File: config.mk
export PLATFORM = ihp-sg13g2
export DESIGN_NAME = program_loader_flat
export DESIGN_NICKNAME = d
export VERILOG_FILES = /design/src/rtl/program_loader_if.sv /design/src/rtl/program_loader.sv /design/src/flat_wrapper.sv
export SDC_FILE = /design/constraint.sdc
export NUM_CORES = 1
export LEC_CHECK = 0
export BUFFER_PORTS_ARGS = -buffer_cell sg13g2_buf_2
export CAP_MARGIN = 20
export CORE_MARGIN = 24
export CORE_UTILIZATION = 41
export DETAILED_ROUTE_END_ITERATION = 8
export GPL_ROUTABILITY_DRIVEN = 0
export PLACE_DENSITY_LB_ADDON = 0.3
export RECOVER_POWER = 100
export SLEW_MARGIN = 20
export SYNTH_ARGS = -nofsm -noshare
export SYNTH_HDL_FRONTEND = slang
export SYNTH_SLANG_ARGS = --single-unit
File: constraint.sdc
create_clock -name clk -period 2.1 [get_ports clk]
set_input_delay 0.63 -clock clk [delete_from_list [all_inputs] [get_ports clk]]
set_output_delay 0.63 -clock clk [all_outputs]
set_load 0.005 [all_outputs]
File: src/rtl/program_loader_if.sv
// program_loader_if: byte-stream input, program RAM write port and CPU hold/status
// lines between the host receiver, the program loader and the CPU.
interface program_loader_if;
    logic       in_valid;
    logic [7:0] in_data;
    logic       in_ready;
    logic       reload;
    logic       wr_en;
    logic [3:0] wr_addr;
    logic [7:0] wr_data;
    logic       cpu_hold;
    logic       load_done;
    logic       load_err;
    modport slave (
        input  in_valid, in_data, reload,
        output in_ready, wr_en, wr_addr, wr_data, cpu_hold, load_done, load_err
    );
    modport master (
        output in_valid, in_data, reload,
        input  in_ready, wr_en, wr_addr, wr_data, cpu_hold, load_done, load_err
    );
endinterface

File: src/rtl/program_loader.sv
// program_loader: loads a sync-framed, checksummed program image into the program store
// and keeps the CPU held until a valid image has been written.
module program_loader #(
    parameter int         DEPTH     = 16,
    parameter logic [7:0] SYNC_BYTE = 8'hA5,
    parameter int         TIMEOUT   = 1023
) (
    input logic            clk,
    input logic            rst,
    program_loader_if.slave bus
);
    localparam int AW = $clog2(DEPTH);
    localparam int TW = $clog2(TIMEOUT + 1);
    localparam logic [AW-1:0] LAST = AW'(DEPTH - 1);
    localparam logic [TW-1:0] TMAX = TW'(TIMEOUT);
    localparam logic [TW-1:0] TNEAR = TW'(TIMEOUT - 1);
    localparam logic [1:0] S_SYNC  = 2'd0;
    localparam logic [1:0] S_LOAD  = 2'd1;
    localparam logic [1:0] S_CHECK = 2'd2;
    localparam logic [1:0] S_RUN   = 2'd3;

    logic [1:0]    state;
    logic [AW-1:0] count;
    logic [7:0]    acc;
    logic [TW-1:0] tmo;
    logic          accept;
    logic [7:0]    sum;

    assign bus.in_ready = state != S_RUN;
    assign bus.cpu_hold = state != S_RUN;
    assign accept       = bus.in_valid && bus.in_ready;
    assign sum          = acc + bus.in_data;

    always_ff @(posedge clk) begin
        if (rst) begin
            state         <= S_SYNC;
            count         <= '0;
            acc           <= '0;
            tmo           <= '0;
            bus.wr_en     <= 1'b0;
            bus.wr_addr   <= '0;
            bus.wr_data   <= '0;
            bus.load_done <= 1'b0;
            bus.load_err  <= 1'b0;
        end else begin
            bus.wr_en     <= accept && state == S_LOAD;
            bus.load_done <= 1'b0;
            if (accept && state == S_LOAD) begin
                bus.wr_addr <= count;
                bus.wr_data <= bus.in_data;
            end
            case (state)
                S_SYNC: if (accept && bus.in_data == SYNC_BYTE) begin
                    state        <= S_LOAD;
                    count        <= '0;
                    acc          <= '0;
                    tmo          <= '0;
                    bus.load_err <= 1'b0;
                end
                S_LOAD, S_CHECK: begin
                    if (accept) begin
                        tmo <= '0;
                        if (state == S_LOAD) begin
                            acc   <= sum;
                            count <= count + 1'b1;
                            state <= count == LAST ? S_CHECK : S_LOAD;
                        end else begin
                            state         <= sum == '0 ? S_RUN : S_SYNC;
                            bus.load_done <= sum == '0;
                            bus.load_err  <= sum != '0;
                        end
                    end else if (tmo == TNEAR) begin
                        // counter parks at TIMEOUT and stays idle until the next frame starts
                        state        <= S_SYNC;
                        bus.load_err <= 1'b1;
                        count        <= '0;
                        tmo          <= TMAX;
                    end else begin
                        tmo <= tmo + 1'b1;
                    end
                end
                S_RUN: if (bus.reload) state <= S_SYNC;
                default: state <= S_SYNC;
            endcase
        end
    end
endmodule

File: src/flat_wrapper.sv
// flat-port wrapper written by rule: the top's interface ports become plain ports
module program_loader_flat 
#(
    parameter int         DEPTH     = 16,
    parameter logic [7:0] SYNC_BYTE = 8'hA5,
    parameter int         TIMEOUT   = 1023
)
  (clk, rst, bus_in_valid, bus_in_data, bus_reload, bus_in_ready, bus_wr_en, bus_wr_addr, bus_wr_data, bus_cpu_hold, bus_load_done, bus_load_err);
  program_loader_if bus_i ();
  input logic clk;
  input logic rst;
  input wire logic [$bits(bus_i.in_valid)-1:0] bus_in_valid;
  input wire logic [$bits(bus_i.in_data)-1:0] bus_in_data;
  input wire logic [$bits(bus_i.reload)-1:0] bus_reload;
  output wire logic [$bits(bus_i.in_ready)-1:0] bus_in_ready;
  output wire logic [$bits(bus_i.wr_en)-1:0] bus_wr_en;
  output wire logic [$bits(bus_i.wr_addr)-1:0] bus_wr_addr;
  output wire logic [$bits(bus_i.wr_data)-1:0] bus_wr_data;
  output wire logic [$bits(bus_i.cpu_hold)-1:0] bus_cpu_hold;
  output wire logic [$bits(bus_i.load_done)-1:0] bus_load_done;
  output wire logic [$bits(bus_i.load_err)-1:0] bus_load_err;
  assign bus_i.in_valid = bus_in_valid;
  assign bus_i.in_data = bus_in_data;
  assign bus_i.reload = bus_reload;
  assign bus_in_ready = bus_i.in_ready;
  assign bus_wr_en = bus_i.wr_en;
  assign bus_wr_addr = bus_i.wr_addr;
  assign bus_wr_data = bus_i.wr_data;
  assign bus_cpu_hold = bus_i.cpu_hold;
  assign bus_load_done = bus_i.load_done;
  assign bus_load_err = bus_i.load_err;
  program_loader #(.DEPTH(DEPTH), .SYNC_BYTE(SYNC_BYTE), .TIMEOUT(TIMEOUT)) u_core (.clk(clk), .rst(rst), .bus(bus_i));
endmodule
Word-level counts from Yosys, hierarchy flattened
Cells that the tools add are included.
{"block": "totals", "ff_bits": 39, "output_inout_bits": 17, "elab_cells": 68}
{"block": "classes", "addsub": 3, "eq_ne": 14, "muxes": 26, "bitwise_logic": 2, "n_reduce_logical": 14}
{"op": "two-way mux 10 bit", "count": 3}
{"op": "two-way mux 8 bit", "count": 3}
{"op": "one-hot mux 10 bit (2 select lines)", "count": 1}
{"op": "two-way mux 4 bit", "count": 4}
{"op": "one-hot mux 8 bit (2 select lines)", "count": 1}
{"op": "two-way mux 2 bit", "count": 7}
{"op": "AND reduction 4 bit", "count": 3}
{"op": "adder 10 x 1 -> 10 bit, second input constant", "count": 1}
{"op": "equality test 10 bit, second input constant", "count": 1}
{"op": "adder 8 bit", "count": 1}
{"op": "equality test 8 bit, second input constant", "count": 1}
{"op": "logical NOT 8 bit", "count": 1}
{"op": "one-hot mux 4 bit (2 select lines)", "count": 1}
{"op": "nonzero test 8 bit", "count": 1}
{"op": "inequality test 2 x 1 -> 1 bit, second input constant", "count": 3}
{"op": "inequality test 3 bit, second input constant", "count": 2}
{"op": "one-hot mux 2 bit (3 select lines)", "count": 1}
{"op": "adder 4 x 1 -> 4 bit, second input constant", "count": 1}
{"op": "equality test 2 bit, second input constant", "count": 2}
{"op": "equality test 4 bit, second input constant", "count": 1}
{"op": "two-way mux 1 bit", "count": 4}
{"op": "inequality test 2 bit, second input constant", "count": 2}
{"op": "OR reduction 4 bit", "count": 1}
{"op": "logical AND 1 bit", "count": 3}
{"op": "other kinds (9)", "count": 10}

Longest topological paths before layout
Gate-level depths: netlist of run 1.
{"block": "depth", "ltp_word": 6, "depth_mapped": 9, "ltp_nobuf": 8}

Least setup slack after synthesis of run 1
OpenSTA, ideal clock, no wires.
{"block": "synth_timing", "kind": "input port to flip-flop", "start": "input bus_in_data[2]", "end": "register u_core.bus.load_done (netlist name)", "arrival_ps": 1647, "t_required_ps": 1981, "slack_ps": 334, "cell_stages": 8, "n_path_buf": 1, "path_cell_list": "buf_8 -> or2_2 -> and2_1 -> a221oi_1 -> nor4_1 -> or4_1 -> a221oi_1 -> and3_1"}
{"block": "synth_between", "elab_chain_cells": 2}
{"element": "start: declaration", "line_no": "flat_wrapper.sv:13", "text": "input wire logic [$bits(bus_i.in_data)-1:0] bus_in_data;"}
{"element": "adder 8 bit", "line_no": "program_loader.sv:32", "text": "assign sum = acc + bus.in_data;"}
{"element": "logical NOT 8 bit", "line_no": "program_loader.sv:69", "text": "bus.load_done <= sum == '0;"}
No other way between the ends.
A chain may end at the register's enable or synchronous reset.

Worst setup path after layout of run 1
{"block": "layout_timing", "start": "input bus_in_data[0]", "end": "register u_core.bus.load_done (netlist name)"}
{"block": "layout_between", "elab_chain_cells": 2}
{"element": "adder 8 bit", "line_no": "program_loader.sv:32"}
{"element": "logical NOT 8 bit", "line_no": "program_loader.sv:69"}
No other way between the ends.

==> reports/metrics.yaml, run 1 <==
global_routing:
  first_global_vias: 2307
  grt_pass1_wl_um: 13500
  gr-total-overflow: 0
  antenna_found_initial: 0
  grt_max_degree: 9
  grt.total_usage: 0.0490
critical_path:
  criticalPathCategory: "in2reg"
  worstPathArrival_ns: 1.99
  endpoint_kind: "flop"
  max_stage_delay_ns: 0.30
  r2r_start: "u_core.acc[2]"
  worstPathMaxFanout: 8
  crit_top_cell: "a221oi_1"
  start_kind: "input pin"
  r2r_cells: 8
  reg2reg_slack_ns: 0.46
  crit_chain: "buf_2, nand2_1, a221oi_1, nor3_1, a221oi_1, o21ai_1, a221oi_1, and3_1"
  crit_slowest_cell: "a221oi_1"
  r2r_end: "u_core.bus.load_done"
  crit_required_ns: 2.21
timing:
  fmax_ghz: 0.532
  tns_ns: 0
  slew_headroom: 0.745
  drv_fanout: 0
  slew_viol_final: 0
  finalCritPeriodShare: 0.895
  layout_min_cycle_time_ns: 1.88
  hold_viol: 0
  clock_skew_ns: 0.00434
  rsz0062_at_grt: "no"
  setup_violations: 0
  tightestPinTransition_ns: 0.639
drt:
  metal3_length_um: 3780
  wl_per_cell_um: 20.6
  finalWirelength_um: 8300
  vias: 2363
  wl_metal4_um: 392
  first_iter_violations: 190
  avgViaCountPerCell: 5.86
  drt-metal2-wl_um: 4130
  drc_errors: 0
  drtAntennaViolNets: 0
  firstDrtPassIters: 4
floorplanning:
  die_w_um: 154
  taps: 0
  die_h_um: 154
  start_util: 0.426
  core_area_um2: 10800
  io_pins: 29
  die-area_um2: 23700
  std_cell_rows: 27
clock_network:
  cts_tree: "done"
  hold_buffers: 0
  cts_resized: 0
  cts_setup_buffers: 0
  clk_pin_slew_ns: 0.04
  clock_sink_count: 39
  cts.path.max_buffers: 2
  htreeDepth: 3
  clk_latency_ns: 0.23
  cts_buffers: 9
  cts-root-buf: "buf_4"
cells_and_area:
  drive_above_1_share: 0.0670
  multiInputGateArea_um2: 2410
  regArea_um2: 1910
  diodes: 0
  syn2layout_area_growth_pct: 12.7
  stdcell_area_um2: 5180
  final_nets: 416
  fillers: 674
placed_design:
  placed_area_um2: 5080
  dp_hpwl_um: 6530
  port_buffers: 28
yosys:
  synth.avg_cell_area_um2: 14.3
  syn-instance-count: 322
  synth_seq_cells: 39
  synthesis.area_um2: 4590
  yosysWarnings: 1
  synth.distinct_cells: 35
  synth-seq-area-share: 0.416
run_status:
  outcome: "completed"
job:
  cap_violations: 0
min_path:
  holdPathEnd: "u_core.bus.wr_addr[3]"
  hold_class: "reg2reg"
  hold_depth: 2
  min-delay-start: "u_core.bus.wr_addr[3]"
pwr:
  leakagePower_nw: 360
  power_density_nw_per_um2: 272
  ir_drop_uv: 6630
-- cell usage after synthesis --
master	instances	area (um^2)
nand2_1	55	399
dfrbpq_1	39	1910
nor2_1	38	276
a21oi_1	31	281
o21ai_1	22	200
inv_1	14	76.2
nand3_1	13	118
xnor2_1	12	174
a221oi_1	11	160
nand2b_1	10	90.7
nor3_1	10	90.7
a21o_1	7	88.9
buf_1	7	50.8
a22oi_1	6	65.1
and2_1	6	54.4
nand3b_1	5	63.5
buf_8	4	94.3
xor2_1	4	58.1
nand2_2	3	32.7
or3_2	3	43.5
or4_1	3	43.5
a21oi_2	2	29.0
and3_1	2	25.4
buf_2	2	18.1
nand4_1	2	21.8
or2_1	2	18.1
and4_1	1	14.5
buf_4	1	14.5
mux2_1	1	18.1
nor2_2	1	10.9
nor2b_1	1	9.07
nor4_1	1	10.9
or2_2	1	10.9
or3_1	1	12.7
tiehi	1	7.26
-- logic make-up after synthesis --
kind of cell / synth area share
AO/OA/AOI/OAI: 0.179
XOR/XNOR: 0.0506
buffers and inverters: 0.0553
flip-flops: 0.416
multiplexers: 0.00395
other: 0.00158
AND/OR/NAND/NOR: 0.293
-- registers in the layout, indices dropped and copies added (netlist names) --
register	count
u_core.state	2
u_core.bus.wr_data	8
u_core.bus.load_err	1
u_core.bus.wr_en	1
u_core.acc	8
u_core.bus.load_done	1
u_core.bus.wr_addr	4
u_core.count	4
u_core.tmo	10
-- layer usage --
layer	GRT usage	part of all wire
Metal5	0	0
Metal3	0.0820	0.45
Metal4	0.00307	0.047
Metal2	0.115	0.50
-- cells in the final DEF (no fill, tap or decap), types with 9 or more instances in the layout --
master,count
nor2_1,38
buf_4,9
inv_1,15
buf_2,10
xnor2_1,12
o21ai_1,22
nand2_1,56
dfrbpq_1,39
nand2b_1,10
a221oi_1,11
tiehi,39
buf_1,37
a21oi_1,32
nor3_1,10
nand3_1,13
-- how the worst max path moves through the flow --
stage | to | slack [ns] | cells past startpoint | start
6_report | u_core.bus.load_done | 0.22 | 8 | bus_in_data[0]
5_1_grt | u_core.bus.load_done | 0.11 | 8 | bus_in_data[0]
4_1_cts | u_core.tmo[4] | 0.30 | 9 | bus_in_data[2]
3_5_place_dp | u_core.tmo[4] | 0.05 | 9 | bus_in_data[2]
3_3_place_gp | u_core.acc[2] | 0.09 | 8 | bus_in_data[2]
2_1_floorplan | u_core.bus.load_done | 0.33 | 8 | bus_in_data[2]
-- worst max-delay path, delay by kind of cell --
| kind | cells | cell delay [ns] |
|---|---|---|
| simple gates | 3 | 0.43 |
| compound gates | 4 | 0.82 |
| buf+inv | 1 | 0.10 |
-- area by class of cell --
| class | count | share of cell area |
|---|---|---|
| Clock buffer | 9 | 0.0252 |
| Sequential cell | 39 | 0.369 |
| Clock inverter | 1 | 0.00105 |
| Timing Repair Buffer | 47 | 0.0694 |
| Tie cell | 39 | 0.0547 |
| Inverter | 14 | 0.0147 |
| Multi-Input combinational cell | 254 | 0.466 |
-- per-stage QoR --
step | std cells | util | hold WS (ns) | setup slack, ns | power [mW]
final | 403 | 0.480 | 0.298 | 0.220 | 1.41
after global routing | 403 | 0.480 | 0.316 | 0.112 | 1.46
after CTS | 403 | 0.484 | 0.303 | 0.300 | 1.42
after detailed placement | 393 | 0.472 | 0.291 | 0.0494 | 1.09
after global placement | 393 | 0.472 | 0.287 | 0.0937 | 1.09
after floorplan | 360 | - | 0.272 | 0.334 | 1.06
-- where the power goes --
part / switching, mW / internal, mW
Combinational: 0.0474 / 0.0237
Clock: 0.173 / 0.158
Sequential: 0.000609 / 1.00
(Power assumes the default switching activity.)
==> run 2, diff against run 1 <==
- PLACE_DENSITY_LB_ADDON: 0.3 -> 0.12
- RECOVER_POWER: 100 -> 25
==> run 2 against run 1 <==
  * Non-clock buffer count decreased by 2
  * Clock power barely moved
  * Largest cell class unchanged
  * Hold slack got worse by 0.0015 ns
  * Highest routed layer unchanged
  * Cell count shrank 0.50%
  * Sequential power about the same
  * Die area unchanged
==> reports/metrics.yaml, run 2 (same netlist as run 1, synthesis figures left out) <==
cells_and_area:
  diodes: 0
  final_cells: 401
  largest_register: "u_core.tmo"
  syn2layout_area_growth_pct: 12.9
  layout_common_cells: "55 x nand2_1, 39 x dfrbpq_1, 39 x tiehi"
  reg_top3: "u_core.tmo (10), u_core.acc (8), u_core.bus.wr_data (8)"
  drive_above_1_share: 0.0848
  layout_commonest_cell: "nand2_1"
  final_nets: 414
  largest_reg_flops: 10
timing:
  setup_violations: 0
  clock_skew_ns: 0.00797
  fmax_ghz: 0.535
  slew_headroom: 0.755
  hold_viol: 0
  layout_min_cycle_time_ns: 1.87
  tightestPinTransition_ns: 0.616
  slew_viol_final: 0
  drv_fanout: 0
  setup_slack_ns: 0.232
  rsz0062_at_grt: "no"
  finalCritPeriodShare: 0.890
floorplanning:
  die_w_um: 154
  taps: 0
  die-area_um2: 23700
  start_util: 0.426
  io_pins: 29
  die_h_um: 154
  std_cell_rows: 27
  core_area_um2: 10800
drt:
  vias: 2278
  metal3_length_um: 3760
  finalWirelength_um: 8150
  first_iter_violations: 135
  drtAntennaViolNets: 0
  drt-metal2-wl_um: 4250
  wl_per_cell_um: 20.3
  avgViaCountPerCell: 5.68
  drc_errors: 0
  wl_metal4_um: 138
  firstDrtPassIters: 4
critical_path:
  r2r_end: "u_core.bus.load_done"
  r2r_start: "u_core.acc[3]"
  reg2reg_slack_ns: 0.42
  endpoint_kind: "flop"
  cp-endpoint: "u_core.bus.load_done"
  worstPathArrival_ns: 1.98
  worstPathMaxFanout: 8
  r2r_cells: 8
  cp-startpoint: "bus_in_data[2]"
  start_kind: "input pin"
  crit_required_ns: 2.21
  criticalPathCategory: "in2reg"
clock_network:
  htreeDepth: 3
  clock_sink_count: 39
  cts_setup_buffers: 0
  cts_tree: "done"
  hold_buffers: 0
  cts_resized: 0
  clk_latency_ns: 0.23
  clk_pin_slew_ns: 0.04
  cts.path.max_buffers: 2
  cts-root-buf: "buf_4"
  cts_buffers: 9
global_routing:
  gr-total-overflow: 0
  first_global_vias: 2336
  grt.total_usage: 0.0501
  grt_pass1_wl_um: 13800
  grt_max_degree: 9
  antenna_found_initial: 0
min_path:
  min-delay-start: "u_core.bus.wr_data[6]"
  hold_class: "reg2reg"
pwr:
  ir_drop_uv: 5650
  finalPower_mw: 1.40
  leakagePower_nw: 357
  power_density_nw_per_um2: 271
placed_design:
  dp_hpwl_um: 6270
  dp_cells: 391
  port_buffers: 28
  pre_cts_ws_ns: -0.000605
job:
  cap_violations: 0
run_status:
  outcome: "completed"
-- run 2: metal layers --
metal | share of wire | up-vias | global-route usage
Metal3 | 0.46 | 31 | 0.0814
Metal5 | 0 | - | 0
Metal4 | 0.017 | 0 | 0.000575
Metal1 | - | 1257 | -
Metal2 | 0.52 | 990 | 0.123
-- run 2: worst min path at each step --
stage                                        to  slack [ns]  cells after the start
after global routing      u_core.bus.wr_data[3]        0.31                      2
after floorplan                   u_core.tmo[5]        0.27                      2
after global placement    u_core.bus.wr_data[1]        0.28                      2
final                     u_core.bus.wr_data[6]        0.30                      2
after CTS                 u_core.bus.wr_data[3]        0.30                      2
after detailed placement  u_core.bus.wr_addr[0]        0.29                      2
-- run 2: critical path: stages --
cell,delay (ns)
buf_2,0.08
buf_4,0.12
nand2_2,0.04
a221oi_1,0.18
or3_2,0.19
a221oi_1,0.12
or4_1,0.23
a221oi_1,0.21
and3_1,0.18
-- run 2: stage by stage --
stage           util   TNS [ns]  hold slack [ns]  instance area (um^2)
2_1_floorplan      -          0            0.272                  4870
4_1_cts        0.484          0            0.303                  5210
3_3_place_gp   0.471          0            0.285                  5070
3_5_place_dp   0.471  -0.000605            0.288                  5070
6_report       0.481          0            0.296                  5190
5_1_grt        0.481          0            0.310                  5190
-- run 2: report_power, final --
part | internal, mW | switching (mW) | total [mW]
Combinational | 0.0243 | 0.0472 | 0.0716
Clock | 0.159 | 0.171 | 0.330
Sequential | 1.00 | 0.000581 | 1.00
Total | 1.19 | 0.219 | 1.40
-- run 2: layout make-up --
type                       instances  area (um^2)
timing repair buffer              45          359
multi-input combinational        254         2420
inverter                          14         76.2
tie                               39          283
clock inverter                     1         5.44
sequential                        39         1910
clock buffer                       9          131
fill                             687         5590
==> run 3, diff against run 2 <==
- CTS_BUF_LIST: unset -> sg13g2_buf_8 sg13g2_buf_16
==> run 3 against run 2 <==
  * Fmax fell by 3.0%
  * Sequential power barely moved
  * Critical path depth did not move
  * First-iteration DRC count rose by 3.7%
  * Die area did not move
  * Design area rose by 1.6%
  * Clock skew fell by 0.0051 ns
  * Largest power group unchanged
==> reports/metrics.yaml, run 3 (same netlist as run 1, synthesis figures left out) <==
pwr:
  power_density_nw_per_um2: 302
  leakagePower_nw: 356
  intPower_mw: 1.35
  pwr-share-comb: 0.045
  ir_drop_uv: 5450
  clkPwrFrac: 0.323
  power.switching_mw: 0.245
  switching_share: 0.154
  seqPwrFrac: 0.633
cells_and_area:
  largest_reg_flops: 10
  reg_top3: "u_core.tmo (10), u_core.acc (8), u_core.bus.wr_data (8)"
  largest_register: "u_core.tmo"
  diodes: 0
  final_cells: 401
  layout_common_cells: "55 x nand2_1, 39 x dfrbpq_1, 39 x tiehi"
  final_nets: 414
  syn2layout_area_growth_pct: 14.7
  layout_commonest_cell: "nand2_1"
  drive_above_1_share: 0.0848
global_routing:
  grt_pass1_wl_um: 13900
  grt_max_degree: 9
  gr-total-overflow: 0
  first_global_vias: 2332
  antenna_found_initial: 0
  grt.total_usage: 0.0504
clock_network:
  clock_sink_count: 39
  cts.path.max_buffers: 2
  clk_latency_ns: 0.17
  clk_pin_slew_ns: 0.03
  cts-root-buf: "buf_8"
  hold_buffers: 0
  cts_tree: "done"
  cts_buffers: 9
  cts_resized: 0
  htreeDepth: 3
  cts_setup_buffers: 0
drt:
  avgViaCountPerCell: 5.68
  first_iter_violations: 140
  finalWirelength_um: 8180
  drtAntennaViolNets: 0
  firstDrtPassIters: 4
  drc_errors: 0
  vias: 2278
  wl_per_cell_um: 20.4
timing:
  setup_violations: 0
  layout_min_cycle_time_ns: 1.93
  rsz0062_at_grt: "no"
  drv_fanout: 0
  slew_viol_final: 0
  hold_viol: 0
  tightestPinTransition_ns: 0.617
  clock_skew_ns: 0.00286
  finalCritPeriodShare: 0.917
  tns_ns: 0
  fmax_ghz: 0.519
  slew_headroom: 0.754
placed_design:
  dp_hpwl_um: 6270
  port_buffers: 28
  dp_cells: 391
floorplanning:
  start_util: 0.426
  io_pins: 29
  taps: 0
  std_cell_rows: 27
  die-area_um2: 23700
  die_w_um: 154
  core_area_um2: 10800
  die_h_um: 154
critical_path:
  worstPathMaxFanout: 8
  criticalPathCategory: "in2reg"
  endpoint_kind: "flop"
  worstPathArrival_ns: 1.98
  start_kind: "input pin"
  crit_required_ns: 2.15
job:
  cap_violations: 0
run_status:
  outcome: "completed"
min_path:
  hold_class: "reg2reg"
==> run 3: cell types whose count changed in the layout (fill, tap and decap cells not counted) <==
cell,delta
buf_4,-9
buf_8,+9
==> run 3: worst paths after layout <==
| kind | slack, ns | startpoint | end | cells after the start |
|---|---|---|---|---|
| worst min register to register | 0.29 | u_core.bus.wr_addr[0] | u_core.bus.wr_addr[0] | 2 |
| worst max-delay path | 0.17 | bus_in_data[2] | u_core.bus.load_done | 9 |
| worst max register to register | 0.43 | u_core.acc[3] | u_core.bus.load_done | 8 |
| worst min-delay path | 0.29 | u_core.bus.wr_addr[0] | u_core.bus.wr_addr[0] | 2 |
==> run 3: cell type report <==
| type | instances | area [um^2] |
|---|---|---|
| Clock buffer | 9 | 212 |
| Sequential cell | 39 | 1910 |
| Multi-Input combinational cell | 254 | 2420 |
| Inverter | 14 | 76.2 |
| Timing Repair Buffer | 45 | 359 |
| Tie cell | 39 | 283 |
| Fill cell | 678 | 5510 |
| Clock inverter | 1 | 5.44 |
==> run 3: critical path: stages <==
cell,delay (ns)
buf_2,0.08
buf_4,0.12
nand2_2,0.04
a221oi_1,0.18
or3_2,0.19
a221oi_1,0.12
or4_1,0.23
a221oi_1,0.20
and3_1,0.18
==> run 3: power groups by stage <==
stage	clock [mW]	combinational, mW	sequential (mW)
final	0.514	0.0715	1.01
after global routing	0.570	0.0812	1.01
after CTS	0.533	0.0707	1.01
after detailed placement	0	0.0704	1.02
after global placement	0	0.0704	1.02
after floorplan	0	0.0476	1.02
==> run 3: through the flow <==
stage / worst slack, ns / hold WS, ns / area [um^2] / util / power [mW]
floorplan: 0.334 / 0.272 / 4870 / - / 1.06
global placement: 0.0496 / 0.285 / 5070 / 0.471 / 1.09
detailed placement: -0.000605 / 0.288 / 5070 / 0.471 / 1.09
CTS: 0.183 / 0.296 / 5290 / 0.491 / 1.61
global route: 0.0281 / 0.305 / 5270 / 0.489 / 1.66
finish: 0.174 / 0.290 / 5270 / 0.489 / 1.59
==> run 3: routing by layer <==
metal / track usage / vias up / wire (um)
Metal5: 0 / - / 0
Metal4: 0 / 0 / 127
Metal3: 0.0824 / 28 / 3790
Metal1: - / 1256 / -
Metal2: 0.124 / 994 / 4260
